## src/rtl/mux4_rr_arbiter.sv

```systemverilog
// Round-robin arbiter for a shared 4-input mux: registered one-hot grant, mux select and busy,
// with a bounded hold time so a continuously requesting owner cannot starve the others.
module mux4_rr_arbiter #(
    parameter int MAX_HOLD = 4,
    parameter int CNT_W    = 4
) (
    input  logic       clk,
    input  logic       rst,
    input  logic [3:0] req,
    output logic [3:0] grant,
    output logic [1:0] sel,
    output logic       busy
);

    typedef enum logic {
        IDLE  = 1'b0,
        GRANT = 1'b1
    } state_t;

    localparam logic [CNT_W-1:0] HOLD_MAX_C = CNT_W'(MAX_HOLD);
    localparam logic [CNT_W-1:0] HOLD_ONE_C = {{(CNT_W-1){1'b0}}, 1'b1};

    state_t           state_r, state_s;
    logic [1:0]       last_r, last_s;
    logic [CNT_W-1:0] hold_cnt_r, hold_cnt_s;
    logic [3:0]       grant_s;
    logic [1:0]       sel_s;
    logic             busy_s;
    logic [3:0]       owner_mask_s;
    logic [3:0]       others_s;
    logic             owner_req_s;
    logic [2:0]       pick_idle_s;
    logic [2:0]       pick_rot_s;

    // Returns {found, index} of the first set bit of mask searching base+1, base+2, base+3, base.
    function automatic logic [2:0] rr_pick(input logic [3:0] mask, input logic [1:0] base);
        logic [2:0] res;
        logic [1:0] idx;
        res = 3'b000;
        for (int k = 4; k >= 1; k--) begin
            idx = base + 2'(k);
            if (mask[idx]) begin
                res = {1'b1, idx};
            end else begin
                res = res;
            end
        end
        return res;
    endfunction

    assign owner_mask_s = 4'b0001 << sel;
    assign others_s     = req & ~owner_mask_s;
    assign owner_req_s  = |(req & owner_mask_s);
    assign pick_idle_s  = rr_pick(req, last_r);
    assign pick_rot_s   = rr_pick(others_s, sel);

    // Next-state and next-output decision; the owner is always the current sel value.
    always_comb begin
        state_s    = state_r;
        last_s     = last_r;
        hold_cnt_s = hold_cnt_r;
        grant_s    = grant;
        sel_s      = sel;
        busy_s     = busy;
        case (state_r)
            IDLE: begin
                if (pick_idle_s[2]) begin
                    state_s    = GRANT;
                    grant_s    = 4'b0001 << pick_idle_s[1:0];
                    sel_s      = pick_idle_s[1:0];
                    busy_s     = 1'b1;
                    hold_cnt_s = HOLD_ONE_C;
                end else begin
                    grant_s = 4'b0000;
                    busy_s  = 1'b0;
                end
            end
            GRANT: begin
                if (!owner_req_s || ((hold_cnt_r == HOLD_MAX_C) && pick_rot_s[2])) begin
                    // Owner released or used up its hold budget under contention.
                    last_s = sel;
                    if (pick_rot_s[2]) begin
                        grant_s    = 4'b0001 << pick_rot_s[1:0];
                        sel_s      = pick_rot_s[1:0];
                        busy_s     = 1'b1;
                        hold_cnt_s = HOLD_ONE_C;
                    end else begin
                        state_s = IDLE;
                        grant_s = 4'b0000;
                        busy_s  = 1'b0;
                    end
                end else if (hold_cnt_r == HOLD_MAX_C) begin
                    hold_cnt_s = HOLD_MAX_C;
                end else begin
                    hold_cnt_s = hold_cnt_r + HOLD_ONE_C;
                end
            end
            default: begin
                state_s    = IDLE;
                grant_s    = 4'b0000;
                busy_s     = 1'b0;
                hold_cnt_s = {CNT_W{1'b0}};
            end
        endcase
    end

    // State and output registers.
    always_ff @(posedge clk or posedge rst) begin
        if (rst) begin
            state_r    <= IDLE;
            last_r     <= 2'd3;
            hold_cnt_r <= {CNT_W{1'b0}};
            grant      <= 4'b0000;
            sel        <= 2'b00;
            busy       <= 1'b0;
        end else begin
            state_r    <= state_s;
            last_r     <= last_s;
            hold_cnt_r <= hold_cnt_s;
            grant      <= grant_s;
            sel        <= sel_s;
            busy       <= busy_s;
        end
    end

endmodule

```

## config.mk

```make
export PLATFORM = asap7
export DESIGN_NAME = mux4_rr_arbiter
export DESIGN_NICKNAME = d
export VERILOG_FILES = /design/src/rtl/mux4_rr_arbiter.sv
export SDC_FILE = /design/constraint.sdc
export NUM_CORES = 1
export LEC_CHECK = 0
export BUFFER_PORTS_ARGS = -buffer_cell BUFx2_ASAP7_75t_R
export CORE_MARGIN = 1
export CORE_UTILIZATION = 35
export CORNER = WC
export DETAILED_ROUTE_END_ITERATION = 7
export GPL_TIMING_DRIVEN = 0
export RECOVER_POWER = 50
export SLEW_MARGIN = 0
export SYNTH_ARGS = -nofsm -noshare
export SYNTH_HDL_FRONTEND = slang
export SYNTH_SLANG_ARGS = --single-unit
```

## constraint.sdc

```tcl
# times in ps, capacitances in fF
create_clock -name clk -period 420 [get_ports clk]
set_clock_uncertainty 20 [all_clocks]
set_input_delay 84 -clock clk [delete_from_list [all_inputs] [get_ports clk]]
set_output_delay 84 -clock clk [all_outputs]
set_load 1 [all_outputs]
```

==> Yosys cells after proc, flatten, opt, wreduce, memory -nomap -nowiden <==
Cells that the tools add are included.
{ "totals": {"out_inout_bits": 7, "register_bits": 14, "elab_cells": 83, "in_bits": 6} }
{ "op_classes": {"eq_ne": 5, "n_mux": 43, "add_sub_neg": 7, "n_reduce_logical": 7, "bitwise_logic": 4, "magnitude_cmp": 8, "shift": 3} }
{ "ops": {"columns": ["operator", "count"], "rows": [
  ["$mux W4", 7],
  ["$lt A2 B3 Y1 const B", 8],
  ["$mux W3", 8],
  ["$bmux W1 S2", 8],
  ["$pmux W4 S2", 2],
  ["$mux W1", 12],
  ["$shl A1 B2 Y4 const A", 3],
  ["$add A2 B2 Y2 const B", 4],
  ["$and A4 B4 Y4", 2],
  ["$mux W2", 3],
  ["$add A2 B1 Y2 const B", 2],
  ["$add A4 B1 Y4 const B", 1],
  ["$eq A4 B3 Y1 const B", 1],
  ["$ne A2 B1 Y1 const B", 2],
  ["$not A4 Y4", 1],
  ["$pmux W1 S2", 2],
  ["$pmux W2 S2", 1],
  ["$reduce_and A2 Y1", 2],
  ["$reduce_or A4 Y1", 1],
  ["$ne A3 B3 Y1 const B", 1],
  ["$reduce_and A3 Y1", 1],
  ["$ne A2 B2 Y1 const B", 1],
  ["$logic_and A1 B1 Y1", 1],
  ["$logic_not A1 Y1", 1],
  ["2 further kinds", 2]
]} }

==> Depth between registers and ports, before layout <==
{ "depth": {"word_depth": 13, "ltp_mapped": 9, "mapped_depth_nobuf": 6} }

==> Least setup slack after synthesis <==
OpenSTA, ideal clock, no wires.
{ "synth_path": {"kind": "register to register", "from": "reg sel[1]", "to": "reg grant[1]", "slack_ps": -54.6, "setup_time_ps": 34.0, "required_ps": 366.0, "arrival_time_ps": 420.6, "n_path_buf": 3, "period_less_slack_ps": 474.6, "stages_incl_launch_ff": 10, "cell_sequence": "DFFASRHQNx1 -> BUFx6f -> OR2x6 -> OA211x2 -> AO21x1 -> OA211x2 -> BUFx6f -> BUFx12f -> NAND2x1 -> OA21x2"} }
{ "synth_between": {"elab_chain_len": 13, "elab_cells_between_ends": 28, "cone_classes": "add/sub (3); eq/ne (1); shift (2); mux (15); bitwise (3); reduce/logical (4)"} }
{ "synth_rtl": {"columns": ["item", "line_no", "rtl"], "rows": [
  ["start, declared", "11", "output logic [1:0] sel,"],
  ["start signal, assigned", "121", "sel <= sel_s;"],
  ["$shl A1 B2 Y4", "51", "assign owner_mask_s = 4'b0001 << sel;"],
  ["$not A4 Y4", "52", "assign others_s = req & ~owner_mask_s;"],
  ["$and A4 B4 Y4", "52", null],
  ["$bmux W1 S2", "42", "if (mask[idx]) begin"],
  ["$mux W1 (implied by the code)", "42", null],
  ["$mux W3 (4 in a row)", "42", null],
  ["$shl A1 B2 Y4", "83", "grant_s = 4'b0001 << pick_rot_s[1:0];"],
  ["$mux W4", "82", "if (pick_rot_s[2]) begin"],
  ["$mux W4", "79", "if (!owner_req_s || ((hold_cnt_r == HOLD_MAX_C) && pick_rot_s[2])) begin"],
  ["$pmux W4 S2", "65", "case (state_r)"],
  ["end signal, assigned", "120", "grant <= grant_s;"],
  ["end, declared", "10", "output logic [3:0] grant,"]
]} }
Several ways; a longest one is shown, not always the timed one. The select of a mux whose other input is x is not followed.
A chain may end at the register's enable or synchronous reset.

==> Worst setup path after layout <==
{ "layout_path": {"from": "reg sel[1]", "to": "reg grant[3]"} }
Same word-level chain as after synthesis.

==> results.md <==
* Reg2reg setup slack at -57 ps
* Clk sinks at 14
* First-pass GRT wire length at about 530 µm
* Synthesis Warnings at 1
* Setup violators final at 13
* Hpwl dp at 223 µm
* Total CTS buffers at 3
* Final WS setup at -56.5 ps
* Post-synthesis sequential area ratio at 34.5%
* R2R cell count at 8
* Row count at 24
* Layout cell share with drive strength beyond 1 at 39.5%
* Via/cell ratio at 5.97
* Vias in the first global route at about 1200
* Synth cell types at 31
* Max Clk Rate at 2100 MHz
* Final design utilization at between 40 and 50%
* Ant diodes at 0
* GP Congestion at 0.488
* Cell taking the most area after synthesis: DFFASRHQNx1
* LEAKAGE at 0.193 µW
* Reg2reg start: sel[1]
* Final Hold Violating Endpoints at 0
* R2r endpoint: grant[3]
* Post-Syn Area at 15.4 µm²
* Startpoint Class: register
* P per Cell Area at 12900 nW/µm²
* Pre-CTS WS at -69.6 ps
* Synth area leaders: DFFASRHQNx1, INVx1, OA21x2, NOR2x1, AO21x1
* Area grow syn2layout at 29.4%
* Syn Area/Cell at 0.126 µm²
* Clock Latency Late Sink at 63 ps
* Placed inst area at 18.2 µm²
* DIE WIDTH at 8.63 µm
* Power, Total at 256 µW
* Nets at 169
* Max cap viols at 0
* Io pins at 13
* Synth top area share at around a third
* Clk pin slew, worst setup/hold paths at 40 ps
* Arr. time, crit path at 491 ps
* Largest net degree at the start of global routing at 15
* Mapped Cells at 122
* Initial Util at a little over a third
* Post-detailed-route DRC marker count at 0
* Peak supply drop at 2420 µV
* Hold Crit Class: primary input to async pin
* Post-route cell area at between 15 and 20 µm²
* Routed Antenna Nets at 0
* Endpoint class of the critical path: register
* Die area at 74.5 µm²
* I/O Buffers at 12
* Max Root-Sink Buffers at 2
* Final period utilization at 113%
* Total number of H-tree levels at 1
* Drt first pass iters at 2
* CTS tree: done
* WL/cell at 1.45 µm
* Register bit total from synthesis at 14
* Worst setup path category: register to register
* Die Y-Extent at 8.63 µm
* Crit Path Max Fanout at 6
* Root buffer cell: BUFx2
* Slew Viols, Final at 0
* Tightest Pin Transition at around 190 ps
* Ys flop type: DFFASRHQNx1
* Detailed-route via count at 1253
* Status: finished with violations
* Initial DRC count at 9
* Max-slew headroom at 39.6%
* Failing checks: setup timing
* Drt total wl at 304 µm
* CORE AREA at 42.7 µm²
* Grt total ovfl at 0
* Data required time of the critical path at 435 ps
* Tot GR Track Use at ~5.4%
* Min Tclk post-route at 477 ps
* Setup repair after global routing missed its margin: yes
* FFs w/ async S/R, synth at 100%
logic make-up (layout without fill, tap and decap cells):
logic type             count (synthesis)  after routing  synth area share (%)
AOI/OAI and AO/OA                     39             40                  29.3
buffers and inverters                 29             55                  12.5
DFF                                   14             14                  34.5
other                                  1             14                 0.284
and+or+nand+nor                       39             39                  23.5
metal layers:
metal  GRT usage (%)  up-vias  wire length [µm]
M7                 0        -                 0
M5              2.34        0                 8
M4              1.20        6                24
M6                 0        0                 0
M1                 -      492                 -
M2              11.9      697               116
M3              10.8       58               155
area by class of cell:
cell class              count  area (µm²)
multi-input cells          79        8.53
clock buffers               4       0.394
plain buffers               5       0.744
repair buffers             23        1.90
tie cells                  14       0.612
inverters                  23        1.04
well taps                  48        1.40
flip-flops and latches     14        5.31
fillers                   238        22.8
metrics by stage:
| stage | hold slack (ps) | cells | setup TNS (ps) |
|---|---|---|---|
| CTS | 41.7 | 208 | -557 |
| detailed placement | 64.5 | 195 | -576 |
| global placement | 63.4 | 195 | -558 |
| floorplan | 60.0 | 135 | -419 |
| global route | 43.5 | 210 | -658 |
| finish | 40.7 | 210 | -539 |
placed cells by master (no fill, tap or decap), types with 2 or more instances in the layout:
cell type and count:
NOR2x1 7, OA211x2 4, NAND2x2 3, AOI22x1 2, NAND2x1 3, NOR2x2 2
INVx1 21, OR3x1 4, TIEHIx1 14, INVx2 2, AND4x1 2, BUFx2 21
OAI21x1 2, OA21x2 9, BUFx3 3, AND2x2 5, OR4x1 2, BUFx6f 4
AND3x1 6, DFFASRHQNx1 14, OR2x2 2, AO221x1 3, AOI21x1 3, AO21x1 8
AO32x1 5
state kept, by name (all words and copies together) (netlist names):
name	flops
busy	1
sel	2
last_r	2
grant	4
hold_cnt_r	4
state_r	1
report_power, final:
group | switching [µW] | internal [µW] | total, µW
logic | 76.6 | 94.6 | 171
registers | 12.9 | 49.9 | 62.8
clock network | 9.88 | 11.9 | 21.8
worst max-delay path by stage:
stage                     cells past startpoint   start       end  slack (ps)
after detailed placement                      8  sel[1]    sel[0]         -70
after floorplan                               9  sel[1]  grant[1]         -54
after global placement                        9  sel[1]  grant[1]         -68
after global routing                          8  sel[1]  grant[1]         -65
final                                         8  sel[1]  grant[3]         -57
after CTS                                     8  sel[1]  grant[1]         -60
worst max-delay path: stages (launching register included):
cell	delay (ps)
DFFASRHQNx1	99
BUFx6f	36
OR2x6	38
OA211x2	52
AO21x1	38
OA211x2	74
BUFx12f	39
NAND2x2	14
OA21x2	34
synth_stat cells (2+ instances only):
master and n:
INVx1 21, DFFASRHQNx1 14, NOR2x1 9, OA21x2 9, AO21x1 8, AND3x1 6, NAND2x1 6, AND2x2 5
AO32x1 5, OR3x1 4, AO221x1 3, AOI21x1 3, BUFx6f 3, OA211x2 3, AND4x1 2, AOI22x1 2
INVx2 2, OAI21x1 2, OR2x2 2, OR4x1 2
timing repair:
item	CTS	global route
setup buffers	8	2
endpoints found under the hold margin	0	0
endpoints found under the setup margin	11	13
gates cloned	2	0
pin swaps	4	4
resized for setup	3	2
hold buffers	0	0
Power figures use the tool's default switching activity.
